File: src/rtl/avalon_slave_bridge.sv
// Avalon-MM burst slave to user-bus address/data channels; one address per burst, wlast tracked per beat.
// Latency: writes and commands 0 cycles; reads 1 cycle through the read FIFO (0 cycles without it).
// Backpressure: avs_waitrequest follows awready/wready/arready; reads also stall on read-beat credit.
// Optional feature: define AVALON_SLAVE_BRIDGE_READ_FIFO_EN to build the read FIFO and credit admission.
module avalon_slave_bridge #(
  parameter int C_AVS_ADDR_WIDTH   = 32,
  parameter int C_AVS_DATA_WIDTH   = 32,
  parameter int C_BURSTCOUNT_WIDTH = 9,
  parameter int C_RFIFO_DEPTH      = 256
) (
  input  logic                            ACLK,
  input  logic                            ARESET,
  // write address channel
  output logic [C_AVS_ADDR_WIDTH-1:0]     awaddr,
  output logic [7:0]                      awlen,
  output logic                            awvalid,
  input  logic                            awready,
  // write data channel
  output logic [C_AVS_DATA_WIDTH-1:0]     wdata,
  output logic [C_AVS_DATA_WIDTH/8-1:0]   wstrb,
  output logic                            wlast,
  output logic                            wvalid,
  input  logic                            wready,
  // read address channel
  output logic [C_AVS_ADDR_WIDTH-1:0]     araddr,
  output logic [7:0]                      arlen,
  output logic                            arvalid,
  input  logic                            arready,
  // read data channel
  input  logic [C_AVS_DATA_WIDTH-1:0]     rdata,
  input  logic                            rlast,
  input  logic                            rvalid,
  output logic                            rready,
  // Avalon-MM slave
  input  logic [C_AVS_ADDR_WIDTH-1:0]     avs_address,
  input  logic [C_AVS_DATA_WIDTH/8-1:0]   avs_byteenable,
  input  logic [C_BURSTCOUNT_WIDTH-1:0]   avs_burstcount,
  output logic                            avs_waitrequest,
  input  logic                            avs_read,
  output logic [C_AVS_DATA_WIDTH-1:0]     avs_readdata,
  output logic                            avs_readdatavalid,
  input  logic                            avs_write,
  input  logic [C_AVS_DATA_WIDTH-1:0]     avs_writedata
);

  typedef enum logic [0:0] {ST_IDLE, ST_WBURST} state_t;

  state_t                        state_q, state_d;
  logic [7:0]                    wrem_q, wrem_d;
  logic [C_BURSTCOUNT_WIDTH-1:0] len;
  logic [C_BURSTCOUNT_WIDTH-1:0] len_m1;
  logic                          credit_ok;
  logic                          rd_acc;

  // burstcount of zero means a single beat
  assign len    = (avs_burstcount == '0) ? C_BURSTCOUNT_WIDTH'(1) : avs_burstcount;
  assign len_m1 = len - C_BURSTCOUNT_WIDTH'(1);

  assign awaddr = avs_address;
  assign araddr = avs_address;
  assign awlen  = 8'(len_m1);
  assign arlen  = 8'(len_m1);
  assign wdata  = avs_writedata;
  assign wstrb  = avs_byteenable;

  // next-state and handshake outputs; write wins over read, everything idles during reset
  always_comb begin
    state_d         = state_q;
    wrem_d          = wrem_q;
    awvalid         = 1'b0;
    wvalid          = 1'b0;
    wlast           = 1'b0;
    arvalid         = 1'b0;
    avs_waitrequest = 1'b0;
    rd_acc          = 1'b0;
    if (ARESET) begin
      avs_waitrequest = 1'b1;
    end else begin
      case (state_q)
        ST_IDLE: begin
          if (avs_write) begin
            awvalid         = 1'b1;
            wvalid          = 1'b1;
            wlast           = (len == C_BURSTCOUNT_WIDTH'(1));
            avs_waitrequest = !(awready && wready);
            if (awready && wready && (len != C_BURSTCOUNT_WIDTH'(1))) begin
              state_d = ST_WBURST;
              wrem_d  = 8'(len_m1);
            end
          end else if (avs_read) begin
            arvalid         = credit_ok;
            avs_waitrequest = !(credit_ok && arready);
            rd_acc          = credit_ok && arready;
          end
        end
        ST_WBURST: begin
          wvalid = avs_write;
          wlast  = (wrem_q == 8'd1);
          // a read cannot be issued mid-burst, so hold it off rather than drop it
          avs_waitrequest = avs_write ? !wready : avs_read;
          if (avs_write && wready) begin
            wrem_d = wrem_q - 8'd1;
            if (wrem_q == 8'd1) begin
              state_d = ST_IDLE;
            end
          end
        end
        default: state_d = ST_IDLE;
      endcase
    end
  end

  // write FSM state and remaining-beat counter
  always_ff @(posedge ACLK or posedge ARESET) begin
    if (ARESET) begin
      state_q <= ST_IDLE;
      wrem_q  <= 8'd0;
    end else begin
      state_q <= state_d;
      wrem_q  <= wrem_d;
    end
  end

`ifdef AVALON_SLAVE_BRIDGE_READ_FIFO_EN
  localparam int OW = $clog2(C_RFIFO_DEPTH + 1);
  localparam int PW = $clog2(C_RFIFO_DEPTH);

  logic [OW-1:0]               outstanding_q, outstanding_d;
  logic [PW:0]                 wr_ptr_q, wr_ptr_d;
  logic [PW:0]                 rd_ptr_q, rd_ptr_d;
  logic [C_AVS_DATA_WIDTH-1:0] rd_dat_q, rd_dat_d;
  logic                        rd_vld_q, rd_vld_d;
  logic [C_AVS_DATA_WIDTH-1:0] rfifo_mem [C_RFIFO_DEPTH];
  logic                        fifo_empty, fifo_full;
  logic                        push, bypass;
  logic [31:0]                 credit_sum;

  assign fifo_empty = (wr_ptr_q == rd_ptr_q);
  assign fifo_full  = (wr_ptr_q[PW] != rd_ptr_q[PW]) && (wr_ptr_q[PW-1:0] == rd_ptr_q[PW-1:0]);
  assign rready     = !fifo_full;
  assign push       = rvalid && !fifo_full;
  // an incoming beat into an empty FIFO goes straight to the output register to keep 1-cycle latency
  assign bypass     = push && fifo_empty;

  // admission uses the registered count only; beats leaving this cycle are credited next cycle
  assign credit_sum = 32'(outstanding_q) + 32'(len);
  assign credit_ok  = (credit_sum <= 32'(C_RFIFO_DEPTH));

  assign avs_readdata      = rd_dat_q;
  assign avs_readdatavalid = rd_vld_q;

  // FIFO pointers, output register and outstanding-beat accounting
  always_comb begin
    wr_ptr_d      = wr_ptr_q;
    rd_ptr_d      = rd_ptr_q;
    rd_dat_d      = rd_dat_q;
    rd_vld_d      = 1'b0;
    if (push && !bypass) begin
      wr_ptr_d = wr_ptr_q + (PW+1)'(1);
    end
    if (!fifo_empty) begin
      rd_ptr_d = rd_ptr_q + (PW+1)'(1);
      rd_dat_d = rfifo_mem[rd_ptr_q[PW-1:0]];
      rd_vld_d = 1'b1;
    end else if (bypass) begin
      rd_dat_d = rdata;
      rd_vld_d = 1'b1;
    end
    outstanding_d = OW'(32'(outstanding_q) + (rd_acc ? 32'(len) : 32'd0) - 32'(rd_vld_q));
  end

  // read-path registers; reset flushes the FIFO without draining it
  always_ff @(posedge ACLK or posedge ARESET) begin
    if (ARESET) begin
      outstanding_q <= '0;
      wr_ptr_q      <= '0;
      rd_ptr_q      <= '0;
      rd_dat_q      <= '0;
      rd_vld_q      <= 1'b0;
    end else begin
      outstanding_q <= outstanding_d;
      wr_ptr_q      <= wr_ptr_d;
      rd_ptr_q      <= rd_ptr_d;
      rd_dat_q      <= rd_dat_d;
      rd_vld_q      <= rd_vld_d;
    end
  end

  // FIFO storage, written only when the beat cannot bypass
  always_ff @(posedge ACLK) begin
    if (push && !bypass) begin
      rfifo_mem[wr_ptr_q[PW-1:0]] <= rdata;
    end
  end

  logic unused_ok;
  assign unused_ok = &{1'b0, rlast};
`else
  assign credit_ok         = 1'b1;
  assign rready            = 1'b1;
  assign avs_readdata      = rdata;
  assign avs_readdatavalid = rvalid && !ARESET;

  logic unused_ok;
  assign unused_ok = &{1'b0, rlast, rd_acc};
`endif

endmodule

File: config.mk
export PLATFORM = ihp-sg13g2
export DESIGN_NAME = avalon_slave_bridge
export DESIGN_NICKNAME = d
export VERILOG_FILES = /design/src/rtl/avalon_slave_bridge.sv
export SDC_FILE = /design/constraint.sdc
export NUM_CORES = 1
export LEC_CHECK = 0
export ABC_CLOCK_PERIOD_IN_PS = 1880
export BUFFER_PORTS_ARGS = -buffer_cell sg13g2_buf_2
export CAP_MARGIN = 40
export CORE_MARGIN = 18
export CORE_UTILIZATION = 33
export CTS_BUF_LIST = sg13g2_buf_8 sg13g2_buf_16
export CTS_CLUSTER_DIAMETER = 60
export DETAILED_ROUTE_END_ITERATION = 6
export GPL_TIMING_DRIVEN = 1
export PLACE_DENSITY_LB_ADDON = 0.2
export SLEW_MARGIN = 20
export SYNTH_ARGS = -nofsm -noshare
export SYNTH_HDL_FRONTEND = slang
export SYNTH_SLANG_ARGS = --single-unit
File: constraint.sdc
create_clock -name ACLK -period 1.88 [get_ports ACLK]
set_input_delay 0.188 -clock ACLK [delete_from_list [all_inputs] [get_ports ACLK]]
set_output_delay 0.188 -clock ACLK [all_outputs]
set_load 0.05 [all_outputs]
* Word-level counts from Yosys, hierarchy flattened *
Index checks and enable logic that the tools add are counted.

storage, ports and cells
  register bits = 9
  latch bits = 0
  memory bits (writable) = 0
  bits in read-only memories = 0
  bits of input ports = 118
  output and inout port bits = 155
  logic and storage cells = 49
  memories kept = 0

cells by class
  add/sub/neg operators = 2
  $mul = 0
  divide/modulo/power cells = 0
  magnitude comparators = 0
  eq/ne operators = 6
  shift operators = 0
  mux-type cells = 27
  bitwise gates (word level) = 2
  reductions and logical operators = 10

operators by type and width
  operator                                                                  number
  8-bit 2-to-1 mux                                                          3
  1-bit 2-to-1 mux                                                          18
  8-bit one-hot mux with 2 select lines                                     1
  8-bit by 1-bit subtractor with 8-bit output (second input constant)       2
  9-bit by 1-bit equality test with 1-bit output (second input constant)    1
  9-bit zero test                                                           1
  9-bit 2-to-1 mux                                                          1
  9-bit by 1-bit inequality test with 1-bit output (second input constant)  1
  8-bit by 1-bit equality test with 1-bit output (second input constant)    1
  1-bit one-hot mux with 2 select lines                                     4
  1-bit logical AND                                                         4
  1-bit zero test                                                           4
  2-bit inequality test (second input constant)                             2
  4-bit AND reduction                                                       1
  2-bit by 1-bit inequality test with 1-bit output (second input constant)  1
  1-bit inverter                                                            2

* Depth between registers and ports, before layout *
Gate-level depths: netlist of run 1.

  word-level depth = 7
  mapped depth = 6

* Least setup slack after synthesis of run 1 *
OpenSTA, ideal clock, no wires.

  path type = input to output
  from = input port avs_burstcount[1]
  to = output port awlen[2]
  arrival = 1173 ps
  setup slack = 519 ps
  stages on the path = 4
  buffers on the path = 1
  path through = or2_1 -> or2_1 -> o21ai_1 -> buf_1

on the way
  word-level cells in the longest chain between the ends = 3

RTL lines
  what                                           RTL line  source
  from (decl)                                    37        input logic [C_BURSTCOUNT_WIDTH-1:0] avs_burstcount,
  9-bit zero test                                56        assign len = (avs_burstcount == '0) ? C_BURSTCOUNT_WIDTH'(1) : avs_burstcount;
  9-bit 2-to-1 mux *                             56
  8-bit by 1-bit subtractor with 8-bit output *  57        assign len_m1 = len - C_BURSTCOUNT_WIDTH'(1);
  to (decl)                                      15        output logic [7:0] awlen,

Mark *: on every way between the ends. The rest lies on a longest branch, timed or not.

* Worst setup path in the final report of run 1 *
  from = register wrem_q[3]
  to = output port wlast

on the way
  word-level cells in the longest chain between the ends = 3

RTL lines
  what                                            RTL line  source
  from (decl)                                     49        logic [7:0] wrem_q, wrem_d;
  from (signal assigned)                          120       wrem_q <= wrem_d;
  8-bit by 1-bit equality test with 1-bit output  98        wlast = (wrem_q == 8'd1);
  1-bit one-hot mux with 2 select lines           79        case (state_q)
  1-bit 2-to-1 mux                                76        if (ARESET) begin
  to (decl)                                       21        output logic wlast,

Every way passes these cells.

==> results of run 1 <==
[cells by family (layout without fill, tap and decap cells)]
| logic type | after synthesis | count (layout) | synth area share (%) |
|---|---|---|---|
| mux | 4 | 4 | 2.91 |
| simple gates | 64 | 64 | 24.2 |
| flops | 9 | 9 | 17.2 |
| other cells | 1 | 1 | 0.284 |
| compound gates | 29 | 29 | 12.1 |
| xor+xnor | 1 | 1 | 0.567 |
| buf+inv | 153 | 55 | 42.8 |
[worst max-delay path, cell delays in order (launching register included)]
cell and delay [ns]:
dfrbpq_1 0.21, nor4_1 0.17, nand3b_1 0.14, nor4_1 0.21, nor2b_1 0.07, nor2_1 0.06
buf_2 0.16
[path summary, 6_finish.rpt]
check	from	to	slack (ns)	cells after the start
max in group asynchronous	ARESET	wrem_q[0]	1.23	3
hold reg to reg	wrem_q[7]	wrem_q[7]	0.37	2
hold / removal	wrem_q[7]	wrem_q[7]	0.37	2
setup reg to reg	wrem_q[0]	wrem_q[5]	0.76	5
min in group asynchronous	ARESET	wrem_q[4]	0.41	2
setup / recovery	wrem_q[3]	wlast	0.54	6
[sequential cells by signal (all words and copies together), names as in the netlist]
register and count:
wrem_q 8, state_q 1
[metrics by stage]
stage | setup WS (ns) | cells
floorplan | 0.519 | 261
global placement | 0.572 | 159
finish | 0.542 | 163
detailed placement | 0.555 | 159
global route | 0.390 | 163
CTS | 0.550 | 163
[layout make-up]
| cell class | instances | area [um2] |
|---|---|---|
| Clock buffer | 3 | 70.8 |
| Clock inverter | 1 | 5.44 |
| Fill cell | 547 | 5630 |
| Inverter | 9 | 49.0 |
| Multi-Input combinational cell | 98 | 1020 |
| Sequential cell | 9 | 441 |
| Tie cell | 1 | 7.26 |
| Timing Repair Buffer | 42 | 374 |
[per-layer routing]
layer	global-route usage [%]	routed length [um]
Metal3	7.14	2300
Metal4	2.38	539
Metal2	12.6	3050
Metal5	0	0
[layout by cell type (no fill, tap or decap), drive strengths merged]
cell / instances
a221oi: 4
dfrbpq: 9
or2: 3
buf: 45
a22oi: 5
nor4: 6
mux2: 4
nand3b: 2
or4: 2
nand3: 6
and2: 5
nand2b: 1
and3: 2
tiehi: 1
nor2b: 7
nand2: 10
a21oi: 6
o21ai: 12
inv: 10
nor2: 9
nor3: 10
a21o: 2
xor2: 1
or3: 1
[power by group]
group          internal, uW  switching [uW]
Clock                   119            56.1
Combinational          50.0            98.0
Sequential              267            11.3
==> impl_metrics.py, run 1 <==
metrics = {
    "sta": {
        "fin_crit_sh_pct": 71.1,
        "fin_crit_ns": 1.34,
        "fmax_mhz": 748,
        "max_slew_margin_pct": 87.4,
        "hold_viol": 0,
        "rsz0062_at_grt": "no",
        "final_max_slew_viol_count": 0,
        "drv_fanout": 0,
        "fin_skew_ns": 0.00168,
        "fin_setup_tns_ns": 0,
        "setup_viol": 0,
        "worst_slew_pin_slew_ns": 0.316,
        "hold_slack_ns": 0.366,
    },
    "cells_and_area": {
        "fin_util_pct": 25.8,
        "finalInstanceArea_um2": 1960,
        "diodes": 0,
        "area_delta_synth_final_pct": -23.3,
        "nets": 282,
        "drive_above_1_share_pct": 29.4,
    },
    "power_and_ir_drop": {
        "leakage_uw": 0.358,
        "vdd_drop_max_mv": 1.51,
        "finalPower_uw": 602,
        "p_per_area_nw_per_um2": 307,
    },
    "cts": {
        "post-cts-setup-buffers": 0,
        "tritoncts": "built",
        "cts_hold_buffers": 0,
        "clk_path_buf_depth": 2,
        "cts-root-buf": "buf_8",
        "cts_resized": 0,
        "clock_latency_ns": 0.13,
        "cts.sinks": 9,
        "cts_made_buffers": 3,
        "htreeDepth": 1,
        "clk_pin_slew_worst_paths_ns": 0.02,
    },
    "logic_synthesis": {
        "synth_fp_nets": 379,
        "synthCells": 261,
        "synth.most_common_cell": "buf_1",
        "synthTopCellsByCount": "buf_1, o21ai_1",
        "synth_top_cell_by_area": "buf_1",
        "synthTopCellsByArea": "buf_1, dfrbpq_1, o21ai_1",
        "seq_area_frac_synth_pct": 17.2,
        "synth.ff_latch_count": 9,
        "synth_area_per_cell_um2": 9.80,
        "yosys_warnings": 1,
        "yosysUniqueCellTypes": 30,
        "synth_ff_type": "dfrbpq_1",
        "synth_top_area_share_pct": 40.9,
        "synth.cell_area_um2": 2560,
    },
    "worst_setup_path": {
        "end_kind": "primary output",
        "crit_required_ns": 1.69,
        "critPathMaxFanout": 6,
        "cp.arrival_ns": 1.15,
        "path_class": "reg2out",
        "critPathLaunchType": "register",
    },
    "grt": {
        "grt_pass1_wl_um": 8900,
        "grt_pass1_vias": 1199,
        "antenna_found_initial": 0,
        "track_usage_pct": 5.28,
        "gr-total-overflow": 0,
        "grt_max_degree": 9,
    },
    "routing": {
        "ant_nets": 0,
        "firstDrtPassIters": 6,
        "drc": 0,
        "wirelength_um": 5890,
        "post_drt_wl_per_cell_um": 36.1,
        "drtIter0Drc": 94,
        "via_per_inst": 7.17,
        "vias": 1169,
    },
    "floorplanning": {
        "core_area_um2": 7600,
        "die_w_um": 124,
        "io_pins": 273,
        "start_util_pct": 33.7,
        "dieArea_um2": 15400,
        "tap_cells": 0,
        "die_h_um": 124,
        "rows": 23,
    },
    "placed_design": {
        "port_buffers": 38,
        "place_congestion": 0.471,
        "dpl.hpwl_um": 4830,
        "placed_area_um2": 1890,
    },
    "status": {
        "outcome": "finished clean",
    },
    "run": {
        "drv_cap": 0,
    },
    "worst_hold_path": {
        "hold_class": "reg2reg",
    },
}
No activity file was read; power rests on OpenSTA's default activity.
==> run 2, diff against run 1 <==
--- a/config.mk
+++ b/config.mk
@@ -5,11 +5,11 @@
 export SDC_FILE = /design/constraint.sdc
 export NUM_CORES = 1
 export LEC_CHECK = 0
-export ABC_CLOCK_PERIOD_IN_PS = 1880
+export ABC_CLOCK_PERIOD_IN_PS = 1200
 export BUFFER_PORTS_ARGS = -buffer_cell sg13g2_buf_2
 export CAP_MARGIN = 40
 export CORE_MARGIN = 18
-export CORE_UTILIZATION = 33
+export CORE_UTILIZATION = 28
 export CTS_BUF_LIST = sg13g2_buf_8 sg13g2_buf_16
 export CTS_CLUSTER_DIAMETER = 60
 export DETAILED_ROUTE_END_ITERATION = 6
==> constraint.sdc (replaced) <==
create_clock -name ACLK -period 1.2 [get_ports ACLK]
set_input_delay 0.12 -clock ACLK [delete_from_list [all_inputs] [get_ports ACLK]]
set_output_delay 0.12 -clock ACLK [all_outputs]
set_load 0.05 [all_outputs]
==> run 2 against run 1 <==
Compared with the run above: via count increased by 4.0%; cell area increased by 7.9%; sequential share of layout area decreased by 1.5 points; total power increased by 58%; critical path type unchanged; largest power group unchanged; highest routed layer unchanged.
==> impl_metrics.py, run 2 (synthesis gave the netlist of run 1 again) <==
metrics = {
    "routing": {
        "wirelength_um": 5960,
        "vias": 1216,
        "drtIter0Drc": 42,
        "post_drt_wl_per_cell_um": 33.5,
        "ant_nets": 0,
        "drc": 0,
        "firstDrtPassIters": 6,
        "via_per_inst": 6.83,
    },
    "grt": {
        "grt_pass1_wl_um": 8720,
        "grt_max_degree": 8,
        "grt_pass1_vias": 1228,
        "antenna_found_initial": 0,
        "gr-total-overflow": 0,
        "track_usage_pct": 4.53,
    },
    "cts": {
        "htreeDepth": 1,
        "clock_latency_ns": 0.12,
        "clk_pin_slew_worst_paths_ns": 0.03,
        "tritoncts": "built",
        "cts_made_buffers": 3,
        "cts-root-buf": "buf_8",
        "cts_hold_buffers": 0,
        "clk_path_buf_depth": 2,
        "cts.sinks": 9,
    },
    "worst_setup_path": {
        "crit_required_ns": 1.08,
        "cp.arrival_ns": 1.02,
        "critPathLaunchType": "register",
        "ff2ff_path_depth": 6,
        "critPathMaxFanout": 3,
        "path_class": "reg2out",
        "end_kind": "primary output",
    },
    "cells_and_area": {
        "final_common_cell": "buf_2",
        "reg_top3": "wrem_q (8), state_q (1)",
        "final_cell_mix": "buf_2, buf_1, o21ai_1",
        "nets": 297,
        "area_delta_synth_final_pct": -17.2,
        "diodes": 0,
        "top_register": "wrem_q",
        "drive_above_1_share_pct": 30.3,
        "finalInstanceArea_um2": 2120,
        "largest_reg_flops": 8,
    },
    "power_and_ir_drop": {
        "p_comb_share_pct": 26.9,
        "switching_share_pct": 27.3,
        "vdd_drop_max_mv": 2.23,
        "p_per_area_nw_per_um2": 449,
        "finalPower_uw": 951,
        "p_sw_uw": 260,
        "clockPowerShare_pct": 28.3,
        "pwr-share-seq_pct": 44.8,
        "leakage_uw": 0.434,
        "internal-power_uw": 691,
    },
    "sta": {
        "hold_slack_ns": 0.240,
        "final_max_slew_viol_count": 0,
        "fmax_mhz": 875,
        "fin_crit_sh_pct": 95.2,
        "drv_fanout": 0,
        "fin_crit_ns": 1.14,
        "hold_viol": 0,
        "rsz0062_at_grt": "yes",
        "setup_viol": 0,
        "fin_skew_ns": 0.00277,
        "max_slew_margin_pct": 89.8,
        "setup_ws_ns": 0.0578,
        "worst_slew_pin_slew_ns": 0.257,
    },
    "worst_hold_path": {
        "hold_class": "in2out",
        "hold_depth": 0,
    },
    "floorplanning": {
        "die_h_um": 132,
        "die_w_um": 132,
        "dieArea_um2": 17300,
        "tap_cells": 0,
        "rows": 25,
        "start_util_pct": 28.5,
        "io_pins": 273,
        "core_area_um2": 8980,
    },
    "placed_design": {
        "dp_slack_ns": 0.0701,
        "port_buffers": 38,
        "placed_area_um2": 1980,
        "dpl.hpwl_um": 4860,
        "place_congestion": 0.514,
    },
    "status": {
        "outcome": "finished clean",
    },
    "run": {
        "drv_cap": 0,
    },
}
-- run 2: cell count changes in the layout (fill, tap and decap cells not counted), sizes merged --
cell  delta
buf     +15
-- run 2: layout make-up --
type | count | area, um2
clock buffer | 3 | 70.8
clock inverter | 1 | 5.44
fill | 661 | 6860
inverter | 9 | 49.0
multi-input combinational | 98 | 1050
sequential | 9 | 445
tie | 1 | 7.26
timing repair buffer | 57 | 497
-- run 2: layer usage --
layer   track usage, %  wire (um)  vias to the layer above
Metal5               0          0                        -
Metal1               -          -                      562
Metal4            1.95        469                        0
Metal2            10.1       3030                      585
Metal3            6.77       2460                       69
-- run 2: power by group through the flow --
stage,sequential (uW),combinational (uW),clock [uW]
after global placement,429,258,0
after CTS,426,259,276
after detailed placement,428,256,0
final,426,256,269
after floorplan,433,626,0
after global routing,428,282,287
-- run 2: final timing paths --
| path | endpoint | startpoint | slack, ns |
|---|---|---|---|
| max | wlast | wrem_q[3] | 0.06 |
| min in group asynchronous | wrem_q[2] | ARESET | 0.39 |
| max reg2reg | wrem_q[5] | wrem_q[2] | 0.09 |
| min | avs_readdata[16] | rdata[16] | 0.24 |
| max in group asynchronous | state_q | ARESET | 0.61 |
| min reg2reg | wrem_q[7] | wrem_q[7] | 0.37 |
-- run 2: metrics by stage --
stage	utilization (%)	std cells	TNS [ns]
6_report	23.6	178	0
3_5_place_dp	22.0	171	0
4_1_cts	23.0	175	0
2_1_floorplan	-	261	0
5_1_grt	23.6	178	-0.0421
3_3_place_gp	22.0	171	0
-- run 2: repair_timing --
action | 4_1_cts | 5_1_grt
setup buffers | 0 | 3
endpoints found under the hold margin | 0 | 0
resized for setup | 1 | 6
pin swaps | 0 | 4
endpoints found under the setup margin | 1 | 1
-- run 2: critical path, cell delays in order (launching register included) --
cell and delay (ns):
dfrbpq_2 0.19, nor4_2 0.13, nand3b_1 0.15, nor4_2 0.18, nor2b_1 0.07, nor2_2 0.08, buf_8 0.10
==> run 3, diff against run 2 <==
--- a/config.mk
+++ b/config.mk
@@ -8,13 +8,15 @@
 export ABC_CLOCK_PERIOD_IN_PS = 1200
 export BUFFER_PORTS_ARGS = -buffer_cell sg13g2_buf_2
 export CAP_MARGIN = 40
+export CELL_PAD_IN_SITES_DETAIL_PLACEMENT = 1
+export CELL_PAD_IN_SITES_GLOBAL_PLACEMENT = 1
 export CORE_MARGIN = 18
-export CORE_UTILIZATION = 28
+export CORE_UTILIZATION = 16
 export CTS_BUF_LIST = sg13g2_buf_8 sg13g2_buf_16
 export CTS_CLUSTER_DIAMETER = 60
 export DETAILED_ROUTE_END_ITERATION = 6
 export GPL_TIMING_DRIVEN = 1
-export PLACE_DENSITY_LB_ADDON = 0.2
+export PLACE_DENSITY_LB_ADDON = 0.1
 export SLEW_MARGIN = 20
 export SYNTH_ARGS = -nofsm -noshare
 export SYNTH_HDL_FRONTEND = slang
==> run 3 against run 2 <==
Compared with the run above: routed wire length rose by 5.0%; global-route usage fell by 1.4 points; critical endpoint is now wrem_q[5]; cell count rose by 5.1%; cell area rose by 3.9%; non-clock buffer count rose by 9; clock-buffer cell count did not move; core utilization fell by 9.6 points; largest power group unchanged; die area rose by 52%; via count fell by 5.3%.
==> impl_metrics.py, run 3 (synthesis gave the netlist of run 1 again) <==
metrics = {
    "status": {
        "outcome": "finished clean",
    },
    "worst_hold_path": {
        "hold_class": "in2out",
    },
    "worst_setup_path": {
        "critPathMaxFanout": 5,
        "crit_slowest_cell": "or4_1",
        "critPathLaunchType": "register",
        "path_delay_family": "simple AND/OR/NAND/NOR gates",
        "cp.buffers_inverters": 1,
        "crit_required_ns": 1.21,
        "max_stage_delay_ns": 0.25,
        "path_class": "reg2reg",
        "end_kind": "register",
        "cp.arrival_ns": 1.14,
        "path_cells": "buf_2 -> or4_1 -> nand2b_1 -> a21o_1 -> a221oi_1 -> nor2b_1",
    },
    "grt": {
        "grt_pass1_vias": 1262,
        "track_usage_pct": 3.10,
        "grt_pass1_wl_um": 9170,
        "grt_max_degree": 9,
        "gr-total-overflow": 0,
        "antenna_found_initial": 0,
    },
    "cts": {
        "clock_latency_ns": 0.12,
        "htreeDepth": 1,
        "cts-root-buf": "buf_8",
        "cts_made_buffers": 3,
        "clk_path_buf_depth": 2,
        "clk_pin_slew_worst_paths_ns": 0.03,
        "tritoncts": "built",
        "cts.sinks": 9,
    },
    "sta": {
        "hold_viol": 0,
        "fin_skew_ns": 0.000742,
        "drv_fanout": 0,
        "final_max_slew_viol_count": 0,
        "worst_slew_pin_slew_ns": 0.278,
        "fmax_mhz": 883,
        "setup_viol": 0,
        "fin_crit_ns": 1.13,
        "rsz0062_at_grt": "yes",
        "max_slew_margin_pct": 88.9,
        "fin_crit_sh_pct": 94.4,
    },
    "floorplanning": {
        "start_util_pct": 16.3,
        "rows": 33,
        "core_area_um2": 15700,
        "die_w_um": 162,
        "dieArea_um2": 26400,
        "die_h_um": 162,
        "tap_cells": 0,
        "io_pins": 273,
    },
    "power_and_ir_drop": {
        "vdd_drop_max_mv": 3.70,
        "finalPower_uw": 975,
        "p_per_area_nw_per_um2": 443,
        "leakage_uw": 0.832,
    },
    "routing": {
        "vias": 1152,
        "wirelength_um": 6260,
        "post_drt_wl_per_cell_um": 33.5,
        "firstDrtPassIters": 4,
        "ant_nets": 0,
        "drc": 0,
        "via_per_inst": 6.16,
        "drtIter0Drc": 70,
    },
    "cells_and_area": {
        "final_common_cell": "buf_2",
        "area_delta_synth_final_pct": -13.9,
        "drive_above_1_share_pct": 32.6,
        "diodes": 0,
        "reg_top3": "wrem_q (8), state_q (1)",
        "final_cell_mix": "buf_2, buf_1, o21ai_1",
        "top_register": "wrem_q",
        "nFillCells": 1240,
        "largest_reg_flops": 8,
        "nets": 306,
        "finalInstanceArea_um2": 2200,
    },
    "placed_design": {
        "placed_area_um2": 2030,
        "place_congestion": 0.469,
        "port_buffers": 38,
        "dpl.hpwl_um": 5210,
    },
    "run": {
        "drv_cap": 0,
    },
}
## run 3: changes by cell type in the layout (fill, tap and decap cells not counted)
cell     previous run  this run
nor2b_1             6         5
a21oi_2             1         2
buf_1              19        24
mux2_2              1         2
mux2_1              3         2
a21oi_1             5         4
nor2b_2             1         2
buf_2              37        41
## run 3: what timing repair did
item | CTS | global route
cloned | 0 | 0
pin swaps | 1 | 3
setup endpoints to repair | 1 | 8
hold buffers | 0 | 0
gates resized for setup | 5 | 6
setup buffers | 0 | 5
## run 3: final cells by class
| cell class | count | area [um2] | share of cell area, % |
|---|---|---|---|
| inverters | 9 | 49.0 | 2.22 |
| tie cells | 1 | 7.26 | 0.329 |
| multi-input cells | 98 | 1060 | 47.9 |
| repair buffers | 66 | 570 | 25.9 |
| clock inverters | 1 | 5.44 | 0.247 |
| clock buffers | 3 | 70.8 | 3.21 |
| flip-flops and latches | 9 | 445 | 20.2 |
## run 3: metrics by stage
step	worst slack [ns]	std cells	hold slack, ns	utilization [%]	setup TNS (ns)
4_1_cts	0.0128	182	0.240	13.7	0
6_report	0.0671	187	0.240	14.0	0
3_3_place_gp	0.0297	178	0.240	13.0	0
3_5_place_dp	0.0122	178	0.240	13.0	0
5_1_grt	-0.0223	187	0.240	14.0	-0.0223
2_1_floorplan	0.0117	261	0.297	-	0
## run 3: worst paths after layout
path	startpoint	end	slack, ns	cells past startpoint
max in group asynchronous	ARESET	wrem_q[3]	0.57	3
max	wrem_q[3]	wrem_q[5]	0.07	6
min reg2reg	wrem_q[7]	wrem_q[7]	0.38	2
min	rdata[14]	avs_readdata[14]	0.24	0
min in group asynchronous	ARESET	state_q	0.28	2
max reg2reg	wrem_q[3]	wrem_q[5]	0.07	6
## run 3: per-layer routing
| layer | share of wire (%) | wire length [um] | vias to the layer above | GRT usage, % |
|---|---|---|---|---|
| Metal5 | 0 | 0 | - | 0 |
| Metal1 | - | - | 573 | - |
| Metal3 | 40 | 2490 | 29 | 4.71 |
| Metal2 | 59 | 3670 | 550 | 7.80 |
| Metal4 | 1.5 | 94 | 0 | 0.277 |
## run 3: where the power goes
group,total [uW],internal [uW],switching (uW)
Sequential,431,419,12.1
Combinational,266,90.8,175
Clock,279,187,91.2
Total,975,696,279
